--- config.mk ---
export PLATFORM = asap7
export DESIGN_NAME = id_ex_stage
export DESIGN_NICKNAME = d
export VERILOG_FILES = /design/src/rtl/mips_pkg.sv /design/src/rtl/fwd_mux.sv /design/src/rtl/id_ex_stage.sv
export SDC_FILE = /design/constraint.sdc
export NUM_CORES = 1
export LEC_CHECK = 0
export BUFFER_PORTS_ARGS = -buffer_cell BUFx2_ASAP7_75t_R
export CORE_MARGIN = 1
export CORE_UTILIZATION = 50
export CORNER = TC
export CTS_BUF_LIST = BUFx16f_ASAP7_75t_R
export CTS_CLUSTER_DIAMETER = 30
export DETAILED_ROUTE_END_ITERATION = 7
export GPL_ROUTABILITY_DRIVEN = 0
export PLACE_DENSITY = 0.76
export SLEW_MARGIN = 20
export SYNTH_ARGS = -nofsm -noshare
export SYNTH_HDL_FRONTEND = slang
export SYNTH_HIERARCHICAL = 1
export SYNTH_MINIMUM_KEEP_SIZE = 0
export SYNTH_SLANG_ARGS = --single-unit
--- constraint.sdc ---
# times in ps, capacitances in fF
create_clock -name clk -period 945 [get_ports clk]
set_input_delay 94.5 -clock clk [delete_from_list [all_inputs] [get_ports clk]]
set_output_delay 94.5 -clock clk [all_outputs]
set_load 10 [all_outputs]
--- src/rtl/mips_pkg.sv ---
// ---------------------------------------------------------------------------
// mips_pkg
// Shared definitions for the 5-stage MIPS core pipeline registers.
//   DATA_W / REG_AW / CNT_W : datapath, register-index and ALU-control widths
//   fwd_sel_t               : which source an operand forward came from
//   id_ex_ctrl_t            : control bits carried from ID into EX
// ---------------------------------------------------------------------------
package mips_pkg;

    localparam int DATA_W = 32;
    localparam int REG_AW = 5;
    localparam int CNT_W  = 4;

    typedef enum logic [1:0] {
        FWD_NONE  = 2'd0,
        FWD_EXMEM = 2'd1,
        FWD_MEMWB = 2'd2
    } fwd_sel_t;

    typedef struct packed {
        logic reg_write;
        logic mem_read;
        logic mem_write;
        logic mem_to_reg;
    } id_ex_ctrl_t;

    // A bubble carries no side effects: nothing written, nothing loaded or stored.
    localparam id_ex_ctrl_t CTRL_BUBBLE = '0;

endpackage

--- src/rtl/fwd_mux.sv ---
// ---------------------------------------------------------------------------
// fwd_mux
// Operand forwarding selector for one source register held in ID/EX.
// Ports:
//   reg_idx         : register index of the operand held in EX
//   reg_val         : value captured for that register at ID/EX
//   exmem_*         : EX/MEM write-back intent, destination and ALU result
//   memwb_*         : MEM/WB write-back intent, destination and data
//   data            : operand value after forwarding
//   sel             : which source supplied data
// ---------------------------------------------------------------------------
module fwd_mux
    import mips_pkg::*;
#(
    parameter int DATA_W = mips_pkg::DATA_W,
    parameter int REG_AW = mips_pkg::REG_AW
) (
    input  logic [REG_AW-1:0] reg_idx,
    input  logic [DATA_W-1:0] reg_val,
    input  logic              exmem_reg_write,
    input  logic [REG_AW-1:0] exmem_rd,
    input  logic [DATA_W-1:0] exmem_result,
    input  logic              memwb_reg_write,
    input  logic [REG_AW-1:0] memwb_rd,
    input  logic [DATA_W-1:0] memwb_data,
    output logic [DATA_W-1:0] data,
    output fwd_sel_t          sel
);

    // The younger result (EX/MEM) wins over the older one (MEM/WB), and
    // register 0 is hard-wired to zero so it is never forwarded.
    always_comb begin
        sel  = FWD_NONE;
        data = reg_val;
        if (exmem_reg_write && (exmem_rd != '0) && (exmem_rd == reg_idx)) begin
            sel  = FWD_EXMEM;
            data = exmem_result;
        end else if (memwb_reg_write && (memwb_rd != '0) && (memwb_rd == reg_idx)) begin
            sel  = FWD_MEMWB;
            data = memwb_data;
        end
    end

endmodule

--- src/rtl/id_ex_stage.sv ---
// ---------------------------------------------------------------------------
// id_ex_stage
// ID/EX pipeline register feeding the ALU, with RAW hazard handling.
// Ports:
//   clk, rst               : clock, synchronous active-high reset
//   id_*                   : decoded instruction fields and control from ID
//   flush                  : branch taken in EX, squash the ID instruction
//   exmem_*, memwb_*       : forwarding sources from later stages
//   stall                  : hold PC and IF/ID (load-use hazard)
//   ex_valid               : EX holds a real instruction
//   alu_in1/alu_in2/alu_cnt/alu_shamt : ALU operand and control ports
//   ex_store_data          : forwarded rt value for stores
//   ex_dest                : selected destination register
//   ex_reg_write/ex_mem_read/ex_mem_write/ex_mem_to_reg : registered control
// ---------------------------------------------------------------------------
module id_ex_stage
    import mips_pkg::*;
#(
    parameter int DATA_W = mips_pkg::DATA_W,
    parameter int REG_AW = mips_pkg::REG_AW,
    parameter int CNT_W  = mips_pkg::CNT_W
) (
    input  logic              clk,
    input  logic              rst,
    input  logic              id_valid,
    input  logic [REG_AW-1:0] id_rs,
    input  logic [REG_AW-1:0] id_rt,
    input  logic [REG_AW-1:0] id_rd,
    input  logic [DATA_W-1:0] id_rs_data,
    input  logic [DATA_W-1:0] id_rt_data,
    input  logic [DATA_W-1:0] id_imm,
    input  logic [4:0]        id_shamt,
    input  logic [CNT_W-1:0]  id_alu_cnt,
    input  logic              id_alu_src,
    input  logic              id_reg_dst,
    input  logic              id_reg_write,
    input  logic              id_mem_read,
    input  logic              id_mem_write,
    input  logic              id_mem_to_reg,
    input  logic              flush,
    input  logic              exmem_reg_write,
    input  logic [REG_AW-1:0] exmem_rd,
    input  logic [DATA_W-1:0] exmem_result,
    input  logic              memwb_reg_write,
    input  logic [REG_AW-1:0] memwb_rd,
    input  logic [DATA_W-1:0] memwb_data,
    output logic              stall,
    output logic              ex_valid,
    output logic [DATA_W-1:0] alu_in1,
    output logic [DATA_W-1:0] alu_in2,
    output logic [CNT_W-1:0]  alu_cnt,
    output logic [4:0]        alu_shamt,
    output logic [DATA_W-1:0] ex_store_data,
    output logic [REG_AW-1:0] ex_dest,
    output logic              ex_reg_write,
    output logic              ex_mem_read,
    output logic              ex_mem_write,
    output logic              ex_mem_to_reg
);

    id_ex_ctrl_t       ctrl_q;
    logic              valid_q;
    logic              alu_src_q;
    logic [REG_AW-1:0] rs_q;
    logic [REG_AW-1:0] rt_q;
    logic [REG_AW-1:0] dest_q;
    logic [DATA_W-1:0] rs_val_q;
    logic [DATA_W-1:0] rt_val_q;
    logic [DATA_W-1:0] imm_q;
    logic [CNT_W-1:0]  cnt_q;
    logic [4:0]        shamt_q;

    logic              uses_rt;
    logic [DATA_W-1:0] rs_cap;
    logic [DATA_W-1:0] rt_cap;
    logic [DATA_W-1:0] rs_fwd;
    logic [DATA_W-1:0] rt_fwd;
    fwd_sel_t          rs_sel;
    fwd_sel_t          rt_sel;

    // Immediate-form ALU ops ignore rt unless the instruction is a store,
    // which needs rt as its store data.
    assign uses_rt = !id_alu_src || id_mem_write;

    // Load-use: the loaded value is not available until after MEM, so the
    // dependent instruction waits one cycle. A flush squashes it anyway.
    assign stall = id_valid && valid_q && ctrl_q.mem_read && (dest_q != '0)
                   && ((dest_q == id_rs) || (uses_rt && (dest_q == id_rt)))
                   && !flush;

    // The regfile write in WB happens on the same edge as this capture, so
    // the read in ID may be stale; take the WB data directly in that case.
    always_comb begin
        rs_cap = id_rs_data;
        rt_cap = id_rt_data;
        if (memwb_reg_write && (memwb_rd != '0) && (memwb_rd == id_rs)) begin
            rs_cap = memwb_data;
        end
        if (memwb_reg_write && (memwb_rd != '0) && (memwb_rd == id_rt)) begin
            rt_cap = memwb_data;
        end
    end

    // Pipeline register. Data fields always follow ID outside reset; only
    // valid and the control bits need to be cleared to form a bubble.
    always_ff @(posedge clk) begin
        if (rst) begin
            valid_q   <= 1'b0;
            ctrl_q    <= CTRL_BUBBLE;
            alu_src_q <= 1'b0;
            rs_q      <= '0;
            rt_q      <= '0;
            dest_q    <= '0;
            rs_val_q  <= '0;
            rt_val_q  <= '0;
            imm_q     <= '0;
            cnt_q     <= '0;
            shamt_q   <= '0;
        end else begin
            alu_src_q <= id_alu_src;
            rs_q      <= id_rs;
            rt_q      <= id_rt;
            dest_q    <= id_reg_dst ? id_rd : id_rt;
            rs_val_q  <= rs_cap;
            rt_val_q  <= rt_cap;
            imm_q     <= id_imm;
            cnt_q     <= id_alu_cnt;
            shamt_q   <= id_shamt;
            if (flush || stall) begin
                valid_q <= 1'b0;
                ctrl_q  <= CTRL_BUBBLE;
            end else begin
                valid_q           <= id_valid;
                ctrl_q.reg_write  <= id_reg_write;
                ctrl_q.mem_read   <= id_mem_read;
                ctrl_q.mem_write  <= id_mem_write;
                ctrl_q.mem_to_reg <= id_mem_to_reg;
            end
        end
    end

    fwd_mux #(.DATA_W(DATA_W), .REG_AW(REG_AW)) u_fwd_rs (
        .reg_idx         (rs_q),
        .reg_val         (rs_val_q),
        .exmem_reg_write (exmem_reg_write),
        .exmem_rd        (exmem_rd),
        .exmem_result    (exmem_result),
        .memwb_reg_write (memwb_reg_write),
        .memwb_rd        (memwb_rd),
        .memwb_data      (memwb_data),
        .data            (rs_fwd),
        .sel             (rs_sel)
    );

    fwd_mux #(.DATA_W(DATA_W), .REG_AW(REG_AW)) u_fwd_rt (
        .reg_idx         (rt_q),
        .reg_val         (rt_val_q),
        .exmem_reg_write (exmem_reg_write),
        .exmem_rd        (exmem_rd),
        .exmem_result    (exmem_result),
        .memwb_reg_write (memwb_reg_write),
        .memwb_rd        (memwb_rd),
        .memwb_data      (memwb_data),
        .data            (rt_fwd),
        .sel             (rt_sel)
    );

    // When nothing is forwarded, take the registered copy straight from the
    // pipeline register rather than through the mux data path.
    assign alu_in1       = (rs_sel == FWD_NONE) ? rs_val_q : rs_fwd;
    assign ex_store_data = (rt_sel == FWD_NONE) ? rt_val_q : rt_fwd;
    assign alu_in2       = alu_src_q ? imm_q : ex_store_data;

    assign ex_valid      = valid_q;
    assign alu_cnt       = cnt_q;
    assign alu_shamt     = shamt_q;
    assign ex_dest       = dest_q;
    assign ex_reg_write  = ctrl_q.reg_write;
    assign ex_mem_read   = ctrl_q.mem_read;
    assign ex_mem_write  = ctrl_q.mem_write;
    assign ex_mem_to_reg = ctrl_q.mem_to_reg;

endmodule

### Word level (Yosys, flattened, before mapping)

Index checks and enable logic that the tools add are counted.

* equal/unequal tests: 8
* mux-type cells: 14
* reduce and logical (&&, ||, !) cells: 25

Operator list (count)
* $mux W32: 9
* $eq A5 B5 Y1: 8
* $reduce_bool A5 Y1: 3
* $logic_and A1 B1 Y1: 14
* $mux W2: 4
* $mux W5: 1
* $logic_not A2 Y1: 2
* $logic_or A1 B1 Y1: 3
* $logic_not A1 Y1: 2
* $reduce_or A2 Y1: 1

* register bits: 126
* output and inout port bits: 116
* word-level logic and storage cells: 61

### Depth between registers and ports, before layout

Gate-level depths: netlist of run 1.

* depth after elaboration: 8
* mapped depth: 13
* gate-level depth less buffers: 9

### Cells and area by module

Netlist of run 1, hierarchy kept.

By module, submodules not included
* id_ex_stage: instances 1, cells an instance 778, area an instance 93.997 um^2, sequential area each 36.742 um^2
* fwd_mux: instances 2, cells an instance 182, area an instance 25.821 um^2, sequential area each 0.000 um^2

### Worst setup path after synthesis of run 1

Ideal clock, no wire load.

* path type: input-to-output
* from: input port exmem_rd[2]
* to: output port alu_in2[10]
* arrival time: 464.9 ps
* required time: 850.5 ps
* path slack: 385.6 ps
* stages on the path: 11
* path buffers: 3
* cells stage by stage: XOR2x2 -> OR5x2 -> NOR2x2 -> BUFx16f -> NOR2x1 -> OR2x2 -> BUFx3 -> BUFx3 -> NOR2x1 -> AO21x1 -> OA21x2

* word-level cells in the longest chain between the ends: 7
* elaborated cells between the ends (all ways): 9

Ends and longest elaborated chain
* start, declared: line id_ex_stage.sv:42 `input logic [REG_AW-1:0] exmem_rd,`
* $reduce_bool A5 Y1: line fwd_mux.sv:35 `if (exmem_reg_write && (exmem_rd != '0) && (exmem_rd == reg_idx)) begin`
* $logic_and A1 B1 Y1: line fwd_mux.sv:35
* $logic_and A1 B1 Y1 *: line fwd_mux.sv:35
* $mux W2 *: line fwd_mux.sv:35
* net rt_sel[0]: line id_ex_stage.sv:79 `fwd_sel_t rt_sel;`
* $logic_not A2 Y1 *: line id_ex_stage.sv:171 `assign ex_store_data = (rt_sel == FWD_NONE) ? rt_val_q : rt_fwd;`
* $mux W32 *: line id_ex_stage.sv:171
* net ex_store_data[10]: line id_ex_stage.sv:53 `output logic [DATA_W-1:0] ex_store_data,`
* $mux W32 *: line id_ex_stage.sv:172 `assign alu_in2 = alu_src_q ? imm_q : ex_store_data;`
* end, declared: line id_ex_stage.sv:50 `output logic [DATA_W-1:0] alu_in2,`

Mark *: on every way through the listed nets, which the timed path passes. The rest lies on a longest branch.

### Worst setup path after layout of run 1

* from: register rt_q[3]
* to: output port alu_in2[4]

* elaborated cells between the ends (all ways): 11

RTL lines
* start, declared: line id_ex_stage.sv:65 `logic [REG_AW-1:0] rt_q;`
* start signal, assigned: line id_ex_stage.sv:122 `rt_q <= id_rt;`
* $eq A5 B5 Y1: line fwd_mux.sv:35
* $logic_and A1 B1 Y1: line fwd_mux.sv:35
* $mux W2: line fwd_mux.sv:35
* net rt_sel[0]: line id_ex_stage.sv:79
* $logic_not A2 Y1: line id_ex_stage.sv:171
* $mux W32: line id_ex_stage.sv:171
* $mux W32: line id_ex_stage.sv:172

The timed path passes the listed nets, and every way through them passes these cells.

==> results of run 1 <==
-- cell type report --
class                           instances  area [um2]  area share (%)
Multi-Input combinational cell        796        94.1            54.7
Sequential cell                       126        36.7            21.4
Timing Repair Buffer                  337        25.1            14.6
Clock buffer                           18        5.77            3.36
Inverter                              106        4.69            2.73
Tap cell                              124        3.62            2.10
Clock inverter                         14        1.90            1.10
-- cell families after synthesis --
logic type | after synthesis | synth area share, %
and+or+nand+nor | 452 | 29.2
AOI/OAI and AO/OA | 310 | 31.6
buffers and inverters | 220 | 10.2
DFF | 126 | 25.2
xor gates and xnor gates | 34 | 3.77
-- critical path: stages, from the launching register on --
cell	delay [ps]
DFFHQNx1	47
INVx1	21
XOR2x2	30
OR5x2	101
NOR2x2	108
OR2x2	69
BUFx6f	51
NOR2x1	22
AO21x1	28
OA21x2	25
BUFx2	36
-- routing by layer --
layer / wire, um / GRT usage, % / up-vias / share of wire (%)
M1: - / - / 4508 / -
M2: 1470 / 29.6 / 6276 / 36
M3: 1830 / 24.4 / 1024 / 44
M4: 536 / 5.12 / 217 / 13
M5: 276 / 6.17 / 0 / 6.7
M6: 0 / 0 / 0 / 0
M7: 0 / 0 / - / 0
-- synthesized netlist by cell type (4+ instances only) --
master,instances
AO21x2,60
OR5x1,4
OA31x2,128
NOR2x1,71
AOI21x1,4
NAND2x1,32
BUFx6f,16
DFFHQNx1,126
BUFx3,16
XOR2x2,14
XNOR2x2,17
BUFx2,80
OA21x2,34
AND4x1,128
OR4x1,4
OR3x1,68
AND2x2,131
OA211x2,4
AO21x1,75
INVx1,106
-- power by group --
group          internal (mW)  leakage (nW)  total [mW]  switching [mW]
clock network          0.137          10.7       0.225          0.0873
logic                 0.0680           105       0.172           0.103
registers              0.166          28.7       0.171         0.00567
total                  0.371           145       0.567           0.196
-- through the flow --
stage / util (%) / instances / instance area (um2) / hold slack (ps)
after floorplan: - / 1142 / 146 / 99.0
after global placement: 57.5 / 1485 / 164 / 105
after detailed placement: 57.6 / 1487 / 164 / 106
after CTS: 60.3 / 1519 / 172 / 49.0
after global routing: 60.4 / 1521 / 172 / 47.8
final: 60.4 / 1521 / 172 / 53.3
-- worst max path at each step --
| stage | slack [ps] | startpoint | cells past startpoint | end |
|---|---|---|---|---|
| floorplan | 386 | exmem_rd[2] | 11 | alu_in2[10] |
| global placement | 238 | exmem_rd[1] | 10 | alu_in2[2] |
| detailed placement | 231 | exmem_rd[1] | 10 | alu_in2[6] |
| CTS | 216 | rt_q[3] | 10 | alu_in2[6] |
| global route | 196 | rt_q[3] | 11 | alu_in2[6] |
| finish | 217 | rt_q[3] | 10 | alu_in2[4] |
==> metrics.cfg, run 1 <==
[cts]
cts_tree = built
clockBufferDepth = 2
clock_latency_ps = 60
cts_max_level = 4
cts_hold_buf = 0
cts_made_buffers = 17
clock_sinks = 126
ctsResizeCount = 0
cts_root_buffer = BUFx16f
cts_setup_buffers = 0
cts.clk_slew.worst_paths_ps = 13

[setup_path]
cp_max_fo = 56
worstSetupEndpointType = primary output
crit-reg2reg-launch = ex_dest[4]
regToRegSetupSlack_ps = 715
reg2regPathDepth = 4
worst-setup-path-type = reg2out
crit_arrival_ps = 633
critPathRequiredTime_ps = 851
timing.rr.end = ex_reg_write
worstSetupStartpointType = flop

[die]
die_h_um = 19.1
die_area_um2 = 364
start_util_pct = 51.1
fp.dieW_um = 19.1
ios = 322
core-area_um2 = 285
rows = 62

[layout]
nFillCells = 1488
largest_registers = imm_q (32), rs_val_q (32), rt_val_q (32)
mostFrequentLayoutCells = BUFx2, AND2x2, AND4x1, OA31x2, DFFHQNx1
diodes = 0
drive_gt1_share_pct = 55.3
area_growth_pct = 18.0
final_nets = 1590
mostFrequentLayoutCell = BUFx2

[worst_hold_path]
hp-class = in2reg
hold-path-endpoint = alu_cnt[0]
whs_path_depth = 2
hold_start = id_alu_cnt[0]

[synth]
synth_ff_type = DFFHQNx1
synth_area_um2 = 146
synth_top_cell_by_area = DFFHQNx1
syn_inst = 1142
synth_top_area_share_pct = 25.2
synth.area.top_cells = DFFHQNx1, OA31x2, AND4x1
ys_seq_elements = 126
avgSynthCellArea_um2 = 0.128
async_reset_ff_share_pct = 0
ys_types = 34
ys_warn_count = 34
yosysSeqAreaShare_pct = 25.2
syn_nets = 1348

[power_and_ir_drop]
totalPowerFinal_uw = 567
p_per_area_nw_per_um2 = 3300
ir_drop_v = 0.00209
leakage_nw = 145

[sta]
finalSetupViolCount = 0
min_period_ps = 728
worst_pin_slew_ps = 255
worst_slack_ps = 217
max_freq_mhz = 1370
finalCritPeriodShare_pct = 77.0
finClkSkew_ps = 4.83
rsz0062_at_grt = false
setup_tns_ps = 0
hold_viol = 0
slew_viol_final = 0
slew_headroom_pct = 20.3

[routing]
routed_via_density = 7.91
vias = 12025
drt_iter0_drc = 355
firstDrtPassIters = 4
routed_wl_mm = 4.11
drc_errors = 0
avgRoutedWirePerCell_um = 2.70
ant_nets = 0

[global_route]
track_usage_pct = 13.2
grt_pass1_vias = 10834
grt_pass1_wl_mm = 6.02
grt_max_degree = 121
grt_overflow = 0

[placement]
io_buffers = 321
dp_hpwl_mm = 3.03
dp_slack_ps = 231

[outcome]
outcome = finished clean

[job]
cap_viol_max_count = 0

Power figures use the tool's default switching activity.
==> inputs of run 2 (changes only) <==
Settings changed: ABC_AREA from default to 1, PLACE_DENSITY 0.76 to 0.75.
Clock period 945 ps to 760 ps, I/O delays scaled along.
==> metrics.cfg, run 2 <==
[global_route]
grt_overflow = 0  ; unchanged
track_usage_pct = 11.9  ; was 13.2%
grt_pass1_wl_mm = 5.44  ; was 6.02 mm
grt_pass1_vias = 10534  ; was 10,834
grt_max_degree = 65  ; was 121

[die]
start_util_pct = 50.5  ; was 51.1%
rows = 63  ; was 62
fp.dieW_um = 19.1  ; about the same
die_h_um = 19.1  ; about the same
core-area_um2 = 290  ; was 285 um2
ios = 322  ; unchanged
die_area_um2 = 366  ; was 364 um2

[cts]
cts_made_buffers = 17  ; unchanged
cts_tree = built  ; unchanged
ctsResizeCount = 0  ; unchanged
cts_hold_buf = 0  ; unchanged
cts.clk_slew.worst_paths_ps = 14  ; was 13 ps
clockBufferDepth = 2  ; unchanged
cts_setup_buffers = 0  ; unchanged
cts_root_buffer = BUFx16f  ; unchanged
clock_latency_ps = 61  ; was 60 ps
cts_max_level = 4  ; unchanged
clock_sinks = 126  ; unchanged

[setup_path]
critPathBufInv = 4  ; was 3
crit_start = rt_q[4]  ; was rt_q[3]
crit_family = simple AND/OR/NAND/NOR gates  ; unchanged
worstSetupStartpointType = flop  ; unchanged
cpPeakStageDelay_ps = 84  ; was 108 ps
worstPathCellList = INVx1 > INVx2 > AOI21x1 > NAND3x1 > NOR3x2 > OA21x2 > NOR2x1 > BUFx3 > NAND2x1 > OA21x2 > AO21x1 > BUFx2  ; was INVx1 > XOR2x2 > OR5x2 > NOR2x2 > OR2x2 > BUFx6f > NOR2x1 > AO21x1 > OA21x2 > BUFx2
crit_arrival_ps = 571  ; was 633 ps
crit-reg2reg-launch = ex_dest[0]  ; was ex_dest[4]
worst-setup-path-type = reg2out  ; unchanged
critPathSlowestCell = NOR3x2  ; was NOR2x2
cpMostUsedCell = OA21x2
critPathRequiredTime_ps = 684  ; was 851 ps
worstSetupEndpointType = primary output  ; unchanged
cp_max_fo = 64  ; was 56

[worst_hold_path]
hold_start = id_rs_data[18]  ; was id_alu_cnt[0]
hp-class = in2reg  ; unchanged

[layout]
largest_registers = imm_q (32), rs_val_q (32), rt_val_q (32)  ; unchanged
mostFrequentLayoutCell = BUFx2  ; unchanged
multi_input_area_um2 = 91.6  ; was 94.1 um2
area_growth_pct = 17.8  ; was 18.0%
seqCellArea_um2 = 36.8  ; was 36.7 um2
final_nets = 1672  ; was 1,590
diodes = 0  ; unchanged
drive_gt1_share_pct = 38.9  ; was 55.3%
layout.cells.non_filler = 1604  ; was 1,521
nFillCells = 1535  ; was 1,488
mostFrequentLayoutCells = BUFx2, AOI21x1, INVx1  ; was BUFx2, AND2x2, AND4x1, OA31x2, DFFHQNx1

[synth]
async_reset_ff_share_pct = 0  ; unchanged
yosysSeqAreaShare_pct = 25.1  ; was 25.2%
avgSynthCellArea_um2 = 0.122  ; was 0.128 um2
synth_ff_type = DFFHQNx1  ; unchanged
synth.area.top_cells = DFFHQNx1, AOI21x1, OAI21x1  ; was DFFHQNx1, OA31x2, AND4x1
synth_top_cell_by_area = DFFHQNx1  ; unchanged
ys_warn_count = 34  ; unchanged
ys_types = 29  ; was 34
yosysMostFrequentCell = AOI21x1  ; was AND2x2
synth_top_area_share_pct = 25.1  ; was 25.2%
syn_inst = 1205  ; was 1,142
netlist_top_cells_count = AOI21x1, INVx1, OAI21x1  ; was AND2x2, AND4x1, OA31x2
ys_seq_elements = 126  ; unchanged
synth_area_um2 = 147  ; was 146 um2
syn_nets = 1411  ; was 1,348

[job]
cap_viol_max_count = 0  ; unchanged

[routing]
routed_wl_mm = 3.59  ; was 4.11 mm
avgRoutedWirePerCell_um = 2.24  ; was 2.70 um
routed_via_density = 6.90  ; was 7.91
drc_errors = 0  ; unchanged
firstDrtPassIters = 4  ; unchanged
vias = 11075  ; was 12,025
drt_iter0_drc = 112  ; was 355
ant_nets = 0  ; unchanged

[sta]
slew_headroom_pct = 19.6  ; was 20.3%
timing.hold.ws_ps = 33.9  ; was 53.3 ps
min_period_ps = 647
hold_viol = 0  ; unchanged
max_freq_mhz = 1550
rsz0062_at_grt = false  ; unchanged
finalSetupViolCount = 0  ; unchanged
setup_tns_ps = 0  ; unchanged
slew_viol_final = 0  ; unchanged
finClkSkew_ps = 6.05  ; was 4.83 ps
finalCritPeriodShare_pct = 85.1
worst_pin_slew_ps = 257  ; was 255 ps

[power_and_ir_drop]
p_per_area_nw_per_um2 = 4180  ; was 3300 nW/um2
ir_drop_v = 0.00223  ; was 0.00209 V
leakage_nw = 151  ; was 145 nW

[placement]
dp_hpwl_mm = 2.67  ; was 3.03 mm
io_buffers = 321  ; unchanged
dpl.cell_count = 1571  ; was 1,487

[outcome]
outcome = finished clean  ; unchanged

[run 2: where the power goes]
group	leakage (nW)	switching [mW]	internal, mW	total [mW]
clock network	11.7	0.104	0.194	0.298
registers	28.7	0.00726	0.206	0.213
logic	110	0.138	0.0725	0.211
[run 2: cells by family after synthesis]
family / synth area share (%)
AO/OA/AOI/OAI: 33.4
XOR/XNOR: 4.11
flip-flops: 25.1
buffers and inverters: 12.4
AND/OR/NAND/NOR: 25.0
[run 2: path summary, 6_finish.rpt]
| kind | end | slack [ps] | cells past startpoint |
|---|---|---|---|
| min reg2reg | ex_mem_read | 115 | 5 |
| max reg2reg | ex_reg_write | 540 | 5 |
| min | rs_val_q[18] | 34 | 3 |
| max | alu_in2[31] | 113 | 12 |
[run 2: area by class of cell]
type	count	share of cell area (%)
clock inverters	10	0.490
flip-flops and latches	126	21.3
well taps	126	2.13
clock buffers	21	3.90
repair buffers	338	14.7
multi-input cells	810	53.1
inverters	173	4.41
[run 2: per-stage QoR]
stage	total power [mW]	instance area (um2)	worst slack, ps	util [%]
2_1_floorplan	0.378	147	266	-
3_3_place_gp	0.427	164	169	56.7
3_5_place_dp	0.429	164	162	56.7
4_1_cts	0.724	172	133	59.3
5_1_grt	0.738	173	97.2	59.5
6_report	0.722	173	113	59.5
[run 2: worst reg2reg max path, stage delays in order, from the launching register on]
cell and delay, ps:
DFFHQNx1 69, XNOR2x2 44, NOR2x1 14, NAND3x1 11, AOI21x1 42, NOR3x1 24
[run 2: metal layers]
layer	routed length [um]	GRT usage, %
M5	187	4.28
M7	0	0
M3	1630	23.1
M4	431	5.29
M2	1330	25.5
M6	0	0
==> inputs of run 3 (changes only) <==
Settings changed: ABC_AREA 1 to 0, PLACE_DENSITY 0.75 to 0.79, SYNTH_HIERARCHICAL 1 to default, SYNTH_MINIMUM_KEEP_SIZE 0 to default.
==> metrics.cfg, run 3 <==
[outcome]
outcome = finished clean  ; unchanged

[global_route]
grt_pass1_vias = 8736  ; was 10,534
grt_max_degree = 70  ; was 65
grt_overflow = 0  ; unchanged
track_usage_pct = 13.1  ; was 11.9%
grt_pass1_wl_mm = 4.69  ; was 5.44 mm

[setup_path]
worstSetupEndpointType = primary output  ; unchanged
critPathRequiredTime_ps = 684  ; about the same
worst-setup-path-type = reg2out  ; unchanged
crit_arrival_ps = 514  ; was 571 ps
cp_max_fo = 33  ; was 64
worstSetupStartpointType = flop  ; unchanged

[cts]
cts_setup_buffers = 0  ; unchanged
ctsResizeCount = 0  ; unchanged
cts_root_buffer = BUFx16f  ; unchanged
cts_tree = built  ; unchanged
clockBufferDepth = 2  ; unchanged
cts_max_level = 4  ; unchanged
clock_latency_ps = 61  ; about the same
clock_sinks = 126  ; unchanged
cts_made_buffers = 17  ; unchanged
cts_hold_buf = 0  ; unchanged
cts.clk_slew.worst_paths_ps = 13  ; was 14 ps

[routing]
routed_via_density = 7.43  ; was 6.90
route.m3.wl_mm = 1.45  ; was 1.63 mm
avgRoutedWirePerCell_um = 2.49  ; was 2.24 um
wl_m2_mm = 1.02  ; was 1.33 mm
wl_m4_um = 499  ; was 431 um
firstDrtPassIters = 4  ; unchanged
routed_wl_mm = 3.17  ; was 3.59 mm
vias = 9464  ; was 11,075
ant_nets = 0  ; unchanged
drc_errors = 0  ; unchanged
drt_iter0_drc = 221  ; was 112

[die]
fp.dieW_um = 17.0  ; was 19.1 um
rows = 55  ; was 63
start_util_pct = 50.7  ; was 50.5%
die_area_um2 = 288  ; was 366 um2
ios = 322  ; unchanged
core-area_um2 = 221  ; was 290 um2
die_h_um = 17.0  ; was 19.1 um

[synth]
netlist_top_cells_count = AND2x2, DFFHQNx1, OA21x2  ; was AOI21x1, INVx1, OAI21x1
ys_warn_count = 1  ; was 34
syn_nets = 1084  ; was 1,411
synth_top_cell_by_area = DFFHQNx1  ; unchanged
ys_seq_elements = 126  ; unchanged
synth_area_um2 = 112  ; was 147 um2
ys_types = 30  ; was 29
synth_top_area_share_pct = 32.8  ; was 25.1%
syn_inst = 878  ; was 1,205
async_reset_ff_share_pct = 0  ; unchanged
yosysMostFrequentCell = AND2x2  ; was AOI21x1
synth_ff_type = DFFHQNx1  ; unchanged
yosysSeqAreaShare_pct = 32.8  ; was 25.1%
synth.area.top_cells = DFFHQNx1, AND2x2, OA21x2  ; was DFFHQNx1, AOI21x1, OAI21x1
avgSynthCellArea_um2 = 0.128  ; was 0.122 um2

[sta]
worst_pin_slew_ps = 299  ; was 257 ps
setup_tns_ps = 0  ; unchanged
slew_viol_final = 0  ; unchanged
rsz0062_at_grt = false  ; unchanged
slew_headroom_pct = 6.45  ; was 19.6%
timing.hold.ws_ps = 34.1  ; was 33.9 ps
finalCritPeriodShare_pct = 77.6  ; was 85.1%
hold_viol = 0  ; unchanged
max_freq_mhz = 1690  ; was 1550 MHz
finClkSkew_ps = 6.63  ; was 6.05 ps
finalSetupViolCount = 0  ; unchanged
min_period_ps = 590  ; was 647 ps
worst_slack_ps = 170  ; was 113 ps

[layout]
final_nets = 1357  ; was 1,672
diodes = 0  ; unchanged
fin_area_um2 = 141  ; was 173 um2
area_growth_pct = 25.5  ; was 17.8%
largest_registers = imm_q (32), rs_val_q (32), rt_val_q (32)  ; unchanged
mostFrequentLayoutCell = BUFx2  ; unchanged
drive_gt1_share_pct = 62.4  ; was 38.9%
mostFrequentLayoutCells = BUFx2, AND2x2, DFFHQNx1  ; was BUFx2, AOI21x1, INVx1

[power_and_ir_drop]
netSwitchingFraction_pct = 31.5  ; was 34.6%
leakage_nw = 125  ; was 151 nW
pwr-share-clk_pct = 42.4  ; was 41.3%
power_frac_comb_pct = 26.4  ; was 29.2%
p_per_area_nw_per_um2 = 4830  ; was 4180 nW/um2
ir_drop_v = 0.00234  ; was 0.00223 V
seq_power_share_pct = 31.2  ; was 29.5%
totalPowerFinal_uw = 680  ; was 722 uW
p_sw_uw = 214  ; was 250 uW
p_int_uw = 465  ; was 472 uW

[placement]
placed_area_um2 = 133  ; was 164 um2
dp_hpwl_mm = 2.33  ; was 2.67 mm
io_buffers = 321  ; unchanged
dp_slack_ps = 208  ; was 162 ps

[job]
cap_viol_max_count = 0  ; unchanged

[worst_hold_path]
hp-class = in2reg  ; unchanged

==> run 3: worst paths after layout <==
kind	start	slack, ps	to	cells past startpoint
setup / recovery	rt_q[1]	170	alu_in2[9]	6
hold / removal	id_shamt[2]	34	alu_shamt[2]	2
setup reg to reg	ex_dest[3]	523	ex_valid	5
hold reg to reg	ex_valid	121	ex_reg_write	3
==> run 3: cells by family (layout without fill, tap and decap cells) <==
family | Yosys count | after routing | share of synthesized area [%]
buffers and inverters | 133 | 419 | 8.00
DFF | 126 | 126 | 32.8
xor gates and xnor gates | 38 | 38 | 5.50
AOI/OAI and AO/OA | 234 | 234 | 26.2
and+or+nand+nor | 347 | 347 | 27.5
==> run 3: power groups by stage <==
stage / Combinational (mW) / Sequential (mW) / Clock, mW
finish: 0.179 / 0.212 / 0.288
global placement: 0.178 / 0.217 / 0
global route: 0.184 / 0.213 / 0.295
detailed placement: 0.179 / 0.217 / 0
floorplan: 0.136 / 0.215 / 0
CTS: 0.179 / 0.212 / 0.289
==> run 3: area by class of cell <==
type,instances,area [um2]
fill,1169,80.6
multi-input combinational,619,66.4
sequential,126,36.8
timing repair buffer,331,24.5
clock buffer,20,6.42
tap,110,3.21
inverter,56,2.48
clock inverter,12,0.962
==> run 3: per-layer routing <==
layer / GRT usage [%] / vias up / share of wire, %
M6: 0 / 0 / 0
M7: 0 / - / 0
M1: - / 3550 / -
M4: 6.45 / 221 / 16
M5: 5.19 / 0 / 6.3
M3: 25.4 / 900 / 46
M2: 27.3 / 4793 / 32
==> run 3: stage by stage <==
stage | util (%) | instances
CTS | 63.4 | 1271
detailed placement | 60.0 | 1239
finish | 63.6 | 1274
global route | 63.6 | 1274
floorplan | - | 878
global placement | 60.0 | 1239
==> run 3: worst max-delay path, cell delays in order, from the launching register on <==
cell and delay, ps:
DFFHQNx1 62, XNOR2x1 27, OR5x2 110, NOR2x2 113
OA31x2 67, AO21x2 23, BUFx2 38
